### src/rtl/vend_arbiter_if.sv
// Coin, dispenser and payout signals between the two-slot vending front end
// and its environment. The arbiter connects through the slave modport.
interface vend_arbiter_if;
    logic [1:0] coin_a;
    logic [1:0] coin_b;
    logic       disp_ack;
    logic       disp_req;
    logic       disp_sel;
    logic       change_a;
    logic       change_b;
    logic       reject_a;
    logic       reject_b;

    modport master (
        output coin_a, coin_b, disp_ack,
        input  disp_req, disp_sel, change_a, change_b, reject_a, reject_b
    );

    modport slave (
        input  coin_a, coin_b, disp_ack,
        output disp_req, disp_sel, change_a, change_b, reject_a, reject_b
    );
endinterface

### src/rtl/vend_arbiter.sv
// Two-slot credit keeper with a round-robin grant of one shared dispenser,
// a req/ack handshake, and 5-unit change payout of any overshoot.
module vend_arbiter #(
    parameter int unsigned PRICE    = 15,
    parameter int unsigned CREDIT_W = 5
) (
    input logic           clk,
    input logic           rst,
    vend_arbiter_if.slave bus
);
    localparam logic [CREDIT_W-1:0] PRICE_C = CREDIT_W'(PRICE);
    localparam logic [CREDIT_W-1:0] FIVE_C  = CREDIT_W'(5);
    localparam logic [CREDIT_W-1:0] TEN_C   = CREDIT_W'(10);

    typedef enum logic [1:0] {
        S_IDLE   = 2'd0,
        S_REQ    = 2'd1,
        S_CHANGE = 2'd2
    } state_e;

    state_e                     state_q, state_d;
    logic [1:0][CREDIT_W-1:0]   credit_q, credit_d;
    logic                       last_srv_q, last_srv_d;
    logic                       disp_req_q, disp_req_d;
    logic                       disp_sel_q, disp_sel_d;
    logic [1:0]                 change_q, change_d;
    logic [1:0]                 reject_q, reject_d;

    logic [1:0][1:0]            coin;
    logic [1:0]                 pending;
    logic [1:0]                 accepting;
    logic                       busy;

    always_comb begin
        state_d    = state_q;
        credit_d   = credit_q;
        last_srv_d = last_srv_q;
        disp_sel_d = disp_sel_q;
        disp_req_d = 1'b0;
        change_d   = '0;
        reject_d   = '0;
        pending    = '0;
        accepting  = '0;
        coin[0]    = bus.coin_a;
        coin[1]    = bus.coin_b;
        busy       = (state_q != S_IDLE);

        // Coin intake: the granted slot is locked out until it is released.
        for (int i = 0; i < 2; i++) begin
            pending[i]   = (credit_q[i] >= PRICE_C);
            accepting[i] = !pending[i] && !(busy && (disp_sel_q == 1'(i)));
            unique case (coin[i])
                2'b01: begin
                    if (accepting[i]) credit_d[i] = credit_q[i] + FIVE_C;
                    else              reject_d[i] = 1'b1;
                end
                2'b10: begin
                    if (accepting[i]) credit_d[i] = credit_q[i] + TEN_C;
                    else              reject_d[i] = 1'b1;
                end
                2'b11:   reject_d[i] = 1'b1;
                default: ;
            endcase
        end

        // Dispenser grant, handshake and change payout for the selected slot.
        unique case (state_q)
            S_IDLE: begin
                if (pending[0] || pending[1]) begin
                    disp_sel_d = (pending[0] && pending[1]) ? ~last_srv_q : pending[1];
                    disp_req_d = 1'b1;
                    state_d    = S_REQ;
                end
            end
            S_REQ: begin
                if (bus.disp_ack) begin
                    credit_d[disp_sel_q] = credit_q[disp_sel_q] - PRICE_C;
                    last_srv_d           = disp_sel_q;
                    if (credit_d[disp_sel_q] != '0) begin
                        change_d[disp_sel_q] = 1'b1;
                        state_d              = S_CHANGE;
                    end else begin
                        state_d = S_IDLE;
                    end
                end else begin
                    disp_req_d = 1'b1;
                end
            end
            S_CHANGE: begin
                credit_d[disp_sel_q] = credit_q[disp_sel_q] - FIVE_C;
                if (credit_d[disp_sel_q] == '0) state_d = S_IDLE;
                else                            change_d[disp_sel_q] = 1'b1;
            end
            default: state_d = S_IDLE;
        endcase
    end

    always_ff @(posedge clk) begin
        if (rst) begin
            state_q    <= S_IDLE;
            credit_q   <= '0;
            last_srv_q <= 1'b1;
            disp_req_q <= 1'b0;
            disp_sel_q <= 1'b0;
            change_q   <= '0;
            reject_q   <= '0;
        end else begin
            state_q    <= state_d;
            credit_q   <= credit_d;
            last_srv_q <= last_srv_d;
            disp_req_q <= disp_req_d;
            disp_sel_q <= disp_sel_d;
            change_q   <= change_d;
            reject_q   <= reject_d;
        end
    end

    assign bus.disp_req = disp_req_q;
    assign bus.disp_sel = disp_sel_q;
    assign bus.change_a = change_q[0];
    assign bus.change_b = change_q[1];
    assign bus.reject_a = reject_q[0];
    assign bus.reject_b = reject_q[1];
endmodule

### src/flat_wrapper.sv
// flat-port wrapper written by rule: the top's interface ports become plain ports
module vend_arbiter_flat 
#(
    parameter int unsigned PRICE    = 15,
    parameter int unsigned CREDIT_W = 5
)
  (clk, rst, bus_coin_a, bus_coin_b, bus_disp_ack, bus_disp_req, bus_disp_sel, bus_change_a, bus_change_b, bus_reject_a, bus_reject_b);
  vend_arbiter_if bus_i ();
  input logic clk;
  input logic rst;
  input wire logic [$bits(bus_i.coin_a)-1:0] bus_coin_a;
  input wire logic [$bits(bus_i.coin_b)-1:0] bus_coin_b;
  input wire logic [$bits(bus_i.disp_ack)-1:0] bus_disp_ack;
  output wire logic [$bits(bus_i.disp_req)-1:0] bus_disp_req;
  output wire logic [$bits(bus_i.disp_sel)-1:0] bus_disp_sel;
  output wire logic [$bits(bus_i.change_a)-1:0] bus_change_a;
  output wire logic [$bits(bus_i.change_b)-1:0] bus_change_b;
  output wire logic [$bits(bus_i.reject_a)-1:0] bus_reject_a;
  output wire logic [$bits(bus_i.reject_b)-1:0] bus_reject_b;
  assign bus_i.coin_a = bus_coin_a;
  assign bus_i.coin_b = bus_coin_b;
  assign bus_i.disp_ack = bus_disp_ack;
  assign bus_disp_req = bus_i.disp_req;
  assign bus_disp_sel = bus_i.disp_sel;
  assign bus_change_a = bus_i.change_a;
  assign bus_change_b = bus_i.change_b;
  assign bus_reject_a = bus_i.reject_a;
  assign bus_reject_b = bus_i.reject_b;
  vend_arbiter #(.PRICE(PRICE), .CREDIT_W(CREDIT_W)) u_core (.clk(clk), .rst(rst), .bus(bus_i));
endmodule
### config.mk
export PLATFORM = ihp-sg13g2
export DESIGN_NAME = vend_arbiter_flat
export DESIGN_NICKNAME = d
export VERILOG_FILES = /design/src/rtl/vend_arbiter_if.sv /design/src/rtl/vend_arbiter.sv /design/src/flat_wrapper.sv
export SDC_FILE = /design/constraint.sdc
export NUM_CORES = 1
export LEC_CHECK = 0
export BUFFER_PORTS_ARGS = -buffer_cell sg13g2_buf_2
export CORE_MARGIN = 20
export CORE_UTILIZATION = 40
export DETAILED_ROUTE_END_ITERATION = 12
export GPL_TIMING_DRIVEN = 0
export SLEW_MARGIN = 0
export SYNTH_ARGS = -nofsm -noshare
export SYNTH_HDL_FRONTEND = slang
export SYNTH_SLANG_ARGS = --single-unit
### constraint.sdc
create_clock -name clk -period 0.95 [get_ports clk]
set_input_delay 0.1425 -clock clk [delete_from_list [all_inputs] [get_ports clk]]
set_output_delay 0.1425 -clock clk [all_outputs]
set_load 0.1 [all_outputs]
==> run metrics, run 1 <==
htree depth=2; die width=roughly 120 um; largest area contributor in the netlist=dfrbpq_1; Req. time, crit path=just over 1 ns; Startpoint Class=register; first-pass GRT wire length=8810 um; iteration-0 DRC count of the detailed router=57; Metal3 Use GR=0.0809; Ant. Diodes=0; TritonCTS Buffers=5; r2r startpoint=u_core.credit_q[1]$_SDFF_PP0_; outcome=finished, violations left; Ys Warns=1; crit-path max cell delay=0.20 ns; area delta synth->final=31.7%; register area share after synthesis=0.345; Max-Cap Viols=0; Max-slew headroom=0.911; syn_area_per_cell=approximately 14 um2; Core Area=around 6500 um2; R2R Setup Slk=-0.22 ns; worst slack, placed=-0.459 ns; CP Capture Point=u_core.credit_q[1]$_SDFF_PP0_; top cell type's share of synthesized area=0.345; Worst Path Buf+Inv=2; hold crit path type=in -> reg; crit path capture type=register; Clock Latency Late Sink=about 0.19 ns; initial antenna violation count=0; grt ovf=0; Clock transition at path regs=around 0.040 ns; max-fanout violation count=0; Placer Congestion=between 0.4 and 0.5; Setup crit start=u_core.credit_q[1]$_SDFF_PP0_; Slew @ Worst Pin=between 0.2 and 0.25 ns; PwrDens=approximately 1000 nW/um2; DRT Pass-1 Iters=4; worst hold start=bus_coin_a[0]; RSZ-0062 raised after global routing=true; crit path DAT=between 1 and 1.5 ns; failing checks=negative setup slack; DIE HEIGHT=around 120 um; Leak=206 nW; HPWL after detailed placement=approximately 3800 um; Critical Path Stages=8; DR vias=around 1500; pin count of the biggest net entering global routing=9; Metal4 Use GR=0; Tcrit/Tclk final=1.23; vias in the first global route=1500; num rows=21; CP max FO=5; layer carrying the most global-route usage=Metal2; Remaining DRCs=0; Crit Path Class=reg -> reg; Die ar.=14900 um2; Synth area leaders=dfrbpq_1, o21ai_1, nand2_1, nor2_1, buf_8; setup_tns=-2.56 ns; vias per inst=around 5.8; Finished Core Util=0.548; I/O pin cnt=13; fill cell count=376; CP cell instances=buf_8 -> buf_2 -> nand2_1 -> o21ai_1 -> nand2b_1 -> mux2_1 -> nor2b_2 -> a21o_1; Yosys reg bits=19; FF-to-FF End=u_core.credit_q[1]$_SDFF_PP0_; Max Fclk=roughly 860 MHz; Final ANT Viol Nets=0; GRT Metal2 Usage=0.141; Tot GR Track Use=0.0537; number of port buffers=12; share of layout cells above drive strength 1=0.254; delay-heaviest family, CP=simple AND/OR/NAND/NOR gates; VDD IR max=between 5000 and 6000 uV; cts hold-fix bufs=0; slowest stage cell, crit path=dfrbpq_2; tap cells=0; final setup fails=18; CTS sink count=19; DRT Wirelength=approximately 5500 um; Mapped Area=~2700 um2; Top FF cell, synth=dfrbpq_1; Synth top cells by count=o21ai_1, dfrbpq_1, nand2_1; top-count cell post-synth=o21ai_1; Fin. Hold Viols=0; Period minus WS final=about 1.2 ns; Max Root-Sink Buffers=2; skew final=0.00536 ns; setup ws final=-0.216 ns; cell count after synthesis=188; Initial Util=0.416; Routed WL per cell=a little over 20 um; Final Max Slew Viols=0; post-synth cell types=34; CTS tree=built; Root Driver=buf_4; Nets=between 200 and 300; R2R cell count=8
## kinds of logic (layout without fill, tap and decap cells)
family,Yosys count,in the layout,share of synthesized area
simple gates,90,90,0.302
compound gates,47,47,0.173
flops,19,19,0.345
buf+inv,15,77,0.0855
xor+xnor,12,12,0.0647
mux,4,4,0.0269
other cells,1,19,0.00269
## worst min-delay path, cell delays in order
cell and delay, ns:
buf_2 0.06, o21ai_1 0.04, a21oi_1 0.05
## where the power goes
part,switching (mW),total [mW],internal (mW)
logic,0.931,1.78,0.852
registers,0.124,1.50,1.37
clock network,0.193,0.390,0.197
## per-stage QoR
step | hold WS [ns] | area, um2 | power [mW] | std cells
floorplan | 0.253 | 2830 | 2.63 | 206
detailed placement | 0.321 | 3000 | 2.93 | 227
CTS | 0.143 | 3410 | 3.58 | 255
global route | 0.145 | 3550 | 3.87 | 268
finish | 0.152 | 3550 | 3.67 | 268
global placement | 0.316 | 2940 | 2.89 | 218
## worst min-delay path by stage
| stage | endpoint | slack (ns) | cells past startpoint |
|---|---|---|---|
| floorplan | u_core.reject_q[0]$_SDFF_PP0_ | 0.25 | 2 |
| global placement | u_core.last_srv_q$_SDFFE_PP1P_ | 0.32 | 2 |
| detailed placement | u_core.last_srv_q$_SDFFE_PP1P_ | 0.32 | 2 |
| CTS | u_core.reject_q[0]$_SDFF_PP0_ | 0.14 | 3 |
| global route | u_core.reject_q[0]$_SDFF_PP0_ | 0.15 | 3 |
| finish | u_core.reject_q[0]$_SDFF_PP0_ | 0.15 | 3 |
## routing by layer
metal   wire, um  vias up
Metal1         -      805
Metal2      2970      698
Metal3      2350       46
Metal4       209        0
Metal5         0        -
## flip-flops by register name, summed over array words and instances (netlist names)
register	cells
u_core.reject_q	2
u_core.bus.disp_req	1
u_core.last_srv_q	1
u_core.credit_q	10
u_core.bus.disp_sel	1
u_core.state_q	2
u_core.change_q	2
## layout make-up
class,count,area [um2],share of cell area
Tie cell,19,138,0.0389
Multi-Input combinational cell,153,1590,0.448
Inverter,7,38.1,0.0107
Buffer,5,99.8,0.0281
Clock inverter,1,5.44,0.00153
Clock buffer,5,72.6,0.0204
Sequential cell,19,947,0.267
Timing Repair Buffer,59,657,0.185
## what timing repair did
| item | CTS | global route |
|---|---|---|
| endpoints found under the setup margin | 19 | 18 |
| pin swaps | 24 | 23 |
| gates resized for setup | 42 | 8 |
| setup buffers | 26 | 14 |
## layout by cell type (no fill, tap or decap), drive strengths merged
cell type / Yosys / routed
xor2: 8 / 8
nand4: 4 / 4
nand3b: 5 / 5
nor2b: 7 / 7
inv: 7 / 8
nand2: 20 / 20
nor4: 2 / 2
nand3: 8 / 8
nand2b: 8 / 8
mux2: 4 / 4
xnor2: 4 / 4
and2: 7 / 7
a221oi: 1 / 1
tiehi: 1 / 19
a22oi: 9 / 9
dlygate4sd1: 1 / 1
and3: 1 / 1
buf: 7 / 68
nor3: 3 / 3
a21oi: 12 / 12
dfrbpq: 19 / 19
or2: 6 / 6
nor2: 18 / 18
o21ai: 20 / 20
or3: 1 / 1
a21o: 5 / 5
Power figures use the tool's default switching activity.
==> run 2, diff against run 1 <==
--- a/config.mk
+++ b/config.mk
@@ -10,6 +10,7 @@
 export CORE_UTILIZATION = 40
 export DETAILED_ROUTE_END_ITERATION = 12
 export GPL_TIMING_DRIVEN = 0
+export REMOVE_ABC_BUFFERS = 1
 export SLEW_MARGIN = 0
 export SYNTH_ARGS = -nofsm -noshare
 export SYNTH_HDL_FRONTEND = slang
==> run metrics, run 2 (same netlist as run 1, synthesis figures left out) <==
first-pass GRT wire length=roughly 8000 um; Req. time, crit path=1.02 ns; Crit Path Class=reg -> reg; Seq. cell area=about 940 um2; CTS tree=built; DIE HEIGHT=between 100 and 150 um; Placer Congestion=0.453; Final Max Slew Viols=0; slowest stage cell, crit path=dfrbpq_2; Initial Util=0.416; Period minus WS final=about 1.2 ns; Root Driver=buf_4; die width=approximately 120 um; skew final=between 0.006 and 0.007 ns; max-fanout violation count=0; Remaining DRCs=0; number of port buffers=12; final setup fails=17; Core Area=6480 um2; Clock Latency Late Sink=about 0.19 ns; HPWL after detailed placement=3620 um; CP cell instances=buf_8 -> buf_2 -> nand2_1 -> o21ai_1 -> nor3_1 -> a21oi_1 -> o21ai_1 -> buf_2 -> nor2_1; hold crit path type=in -> reg; Startpoint Class=register; DRT Wirelength=5250 um; Clock transition at path regs=0.04 ns; Die ar.=14900 um2; post-route Metal2 wirelength=~3000 um; VDD IR max=approximately 6700 uV; crit path capture type=register; setup ws final=-0.215 ns; multi-input logic area=about 1600 um2; I/O pin cnt=13; WHS=between 0.1 and 0.15 ns; fill cell count=approximately 400; Max Fclk=about 860 MHz; pin count of the biggest net entering global routing=9; Metal4 wire len=~220 um; CTS sink count=19; htree depth=2; highest routed layer=Metal5; Max Root-Sink Buffers=2; Max-slew headroom=0.906; most frequent cells in the layout=buf_1, buf_2, o21ai_1; failing checks=negative setup slack; vias per inst=~6; crit path DAT=~1.2 ns; Tot GR Track Use=0.0482; crit-path max cell delay=roughly 0.2 ns; RSZ-0062 raised after global routing=true; vias in the first global route=1417; Finished Core Util=0.527; Metal3 WL=around 2000 um; Leak=210 nW; area delta synth->final=26.7%; initial antenna violation count=0; Slew @ Worst Pin=about 0.24 ns; delay-heaviest family, CP=compound AO/OA/AOI/OAI gates; commonest non-fill, non-tap cell in the layout=buf_1; iteration-0 DRC count of the detailed router=84; grt ovf=0; share of layout cells above drive strength 1=0.252; Max-Cap Viols=0; Fin. Hold Viols=0; R2R Setup Slk=-0.22 ns; TritonCTS Buffers=5; num rows=21; Routed WL per cell=approximately 20 um; Tcrit/Tclk final=1.23; Worst Path Buf+Inv=3; cts hold-fix bufs=0; PwrDens=1050 nW/um2; Top reg by flops=u_core.credit_q; DRT Pass-1 Iters=4; Nets=270; tap cells=0; Largest register FFs=10; DR vias=1539; outcome=finished, violations left; CP max FO=7; Final ANT Viol Nets=0; Ant. Diodes=0
[run 2: final cells by class]
type                    instances  share of cell area
clock buffers                   5              0.0213
inverters                       7              0.0112
clock inverters                 1             0.00159
multi-input cells             153               0.463
repair buffers                 58               0.187
tie cells                      19              0.0404
flip-flops and latches         19               0.276
[run 2: routing by layer]
metal	track usage	vias to the layer above
Metal5	0	-
Metal4	0	3
Metal2	0.133	686
Metal1	-	796
Metal3	0.0681	54
[run 2: worst min-delay path: cells and delay by family]
family,cells,cell delay [ns]
buf+inv,1,0.06
compound gates,2,0.09
[run 2: final timing paths]
path                                         start                        endpoint  cells past startpoint
setup / recovery  u_core.bus.disp_sel$_SDFFE_PP0P_   u_core.change_q[1]$_SDFF_PP0_                      9
hold / removal                       bus_coin_a[0]   u_core.reject_q[0]$_SDFF_PP0_                      3
setup reg to reg  u_core.bus.disp_sel$_SDFFE_PP0P_   u_core.change_q[1]$_SDFF_PP0_                      9
hold reg to reg     u_core.last_srv_q$_SDFFE_PP1P_  u_core.last_srv_q$_SDFFE_PP1P_                      2
[run 2: metrics by stage]
stage	setup TNS, ns	instance area [um2]	power [mW]	worst slack (ns)	instances
floorplan	-6.67	2630	2.49	-0.545	198
global placement	-4.80	2740	2.73	-0.433	210
detailed placement	-6.23	2830	2.78	-0.552	222
CTS	-1.81	3290	3.44	-0.220	253
global route	-3.35	3410	3.79	-0.304	262
finish	-2.06	3410	3.60	-0.215	262
[run 2: what timing repair did]
item                       in CTS  in global routing
setup endpoints to repair      19                 19
gates cloned                    0                  0
hold endpoints to repair        0                  0
setup buffers                  26                  9
pin swaps                      20                 17
resized for setup              39                 16
[run 2: report_power, final]
| part | internal [mW] | switching [mW] |
|---|---|---|
| Combinational | 0.806 | 0.914 |
| Sequential | 1.37 | 0.116 |
| Clock | 0.197 | 0.194 |
==> run 3, diff against run 2 <==
--- a/config.mk
+++ b/config.mk
@@ -10,6 +10,7 @@
 export CORE_UTILIZATION = 40
 export DETAILED_ROUTE_END_ITERATION = 12
 export GPL_TIMING_DRIVEN = 0
+export MAX_ROUTING_LAYER = Metal4
 export REMOVE_ABC_BUFFERS = 1
 export SLEW_MARGIN = 0
 export SYNTH_ARGS = -nofsm -noshare
==> run metrics, run 3 (same netlist as run 1, synthesis figures left out) <==
Clk pwr share=0.109; final setup fails=18; RSZ-0062 raised after global routing=true; Clock transition at path regs=0.04 ns; failing checks=negative setup slack; pin count of the biggest net entering global routing=9; placed cell count=~220; iteration-0 DRC count of the detailed router=96; Crit Path Class=reg -> reg; Max-slew headroom=0.908; Ant. Diodes=0; combinational share of power=0.478; crit path DAT=between 1 and 1.5 ns; WHS Path Cells=3; post-route non-filler standard cell count=about 260; Fin. Hold Viols=0; PwrDens=1050 nW/um2; outcome=finished, violations left; most frequent cells in the layout=buf_1, buf_2, o21ai_1; tap cells=0; Placer Congestion=~0.55; number of port buffers=12; Clock Latency Late Sink=0.19 ns; DRT Pass-1 Iters=4; Core Area=roughly 6500 um2; Switch Pwr=about 1.2 mW; Max Root-Sink Buffers=2; Startpoint Class=register; DIE HEIGHT=122 um; Slew @ Worst Pin=between 0.2 and 0.25 ns; Final ANT Viol Nets=0; I/O pin cnt=13; CP max FO=8; htree depth=2; hold crit path type=in -> reg; Remaining DRCs=0; vias in the first global route=between 1000 and 1500; Period minus WS final=about 1.2 ns; Internal=about 2.4 mW; CTS sink count=19; Nets=270; skew final=between 0.006 and 0.007 ns; Max-Cap Viols=0; R2R cell count=8; Req. time, crit path=1.02 ns; Tcrit/Tclk final=1.24; HPWL after detailed placement=3620 um; Max Fclk=851 MHz; WHS=about 0.14 ns; Final Max Slew Viols=0; vias per inst=5.89; grt ovf=0; crit path capture type=register; Leak=around 210 nW; num rows=21; Sequential Power Share=0.413; Root Driver=buf_4; Top reg by flops=u_core.credit_q; Sw Share=0.341; first-pass GRT wire length=between 7000 and 8000 um; Tot GR Track Use=0.0670; initial antenna violation count=0; commonest non-fill, non-tap cell in the layout=buf_1; die width=122 um; setup ws final=-0.225 ns; TritonCTS Buffers=5; share of layout cells above drive strength 1=0.252; max-fanout violation count=0; CTS tree=built; VDD IR max=roughly 6600 uV; Die ar.=roughly 15000 um2; DR vias=roughly 1500; Routed WL per cell=between 20 and 25 um; area delta synth->final=26.7%; DRT Wirelength=5260 um; Initial Util=0.416; Largest register FFs=10
## run 3: power by group through the flow
stage,Clock [mW],Combinational [mW],Sequential [mW]
global route,0.441,1.84,1.50
detailed placement,0,1.30,1.47
finish,0.391,1.72,1.49
global placement,0,1.16,1.57
floorplan,0,0.814,1.67
CTS,0.402,1.56,1.48
## run 3: repair_timing
item / 4_1_cts / 5_1_grt
hold buffers: 0 / 0
resized for setup: 39 / 16
endpoints found under the setup margin: 19 / 19
pin swaps: 20 / 17
setup buffers: 26 / 9
## run 3: through the flow
| step | instance area, um2 | TNS, ns | util | total power [mW] | setup slack (ns) |
|---|---|---|---|---|---|
| 2_1_floorplan | 2630 | -6.67 | - | 2.49 | -0.545 |
| 3_3_place_gp | 2740 | -4.80 | 0.423 | 2.73 | -0.433 |
| 3_5_place_dp | 2830 | -6.23 | 0.437 | 2.78 | -0.552 |
| 4_1_cts | 3290 | -1.81 | 0.508 | 3.44 | -0.220 |
| 5_1_grt | 3410 | -3.35 | 0.527 | 3.79 | -0.304 |
| 6_report | 3410 | -2.14 | 0.527 | 3.60 | -0.225 |
## run 3: critical path, stage by stage (launching register included)
cell and delay (ns):
dfrbpq_2 0.20, buf_8 0.08, buf_16 0.07, nand2b_1 0.10, o21ai_1 0.17, nand2_2 0.09
xor2_1 0.11, a22oi_1 0.15, o21ai_1 0.09
## run 3: per-layer routing
| layer | up-vias | routed length (um) | GRT usage |
|---|---|---|---|
| Metal1 | 794 | - | - |
| Metal2 | 683 | 2850 | 0.133 |
| Metal3 | 66 | 2090 | 0.0681 |
| Metal4 | 0 | 326 | 0 |
| Metal5 | - | 0 | - |
## run 3: cell type report
cell class / instances / area (um2)
Timing Repair Buffer: 58 / 637
Multi-Input combinational cell: 153 / 1580
Sequential cell: 19 / 943
Inverter: 7 / 38.1
Fill cell: 390 / 3060
Tie cell: 19 / 138
Clock buffer: 5 / 72.6
Clock inverter: 1 / 5.44
## run 3: worst paths after layout
check | from | end | slack, ns
worst min-delay path | bus_coin_a[0] | u_core.reject_q[0]$_SDFF_PP0_ | 0.14
worst max-delay path | u_core.bus.disp_sel$_SDFFE_PP0P_ | u_core.credit_q[9]$_SDFF_PP0_ | -0.23
worst min register to register | u_core.last_srv_q$_SDFFE_PP1P_ | u_core.last_srv_q$_SDFFE_PP1P_ | 0.36
worst max register to register | u_core.bus.disp_sel$_SDFFE_PP0P_ | u_core.credit_q[9]$_SDFF_PP0_ | -0.23
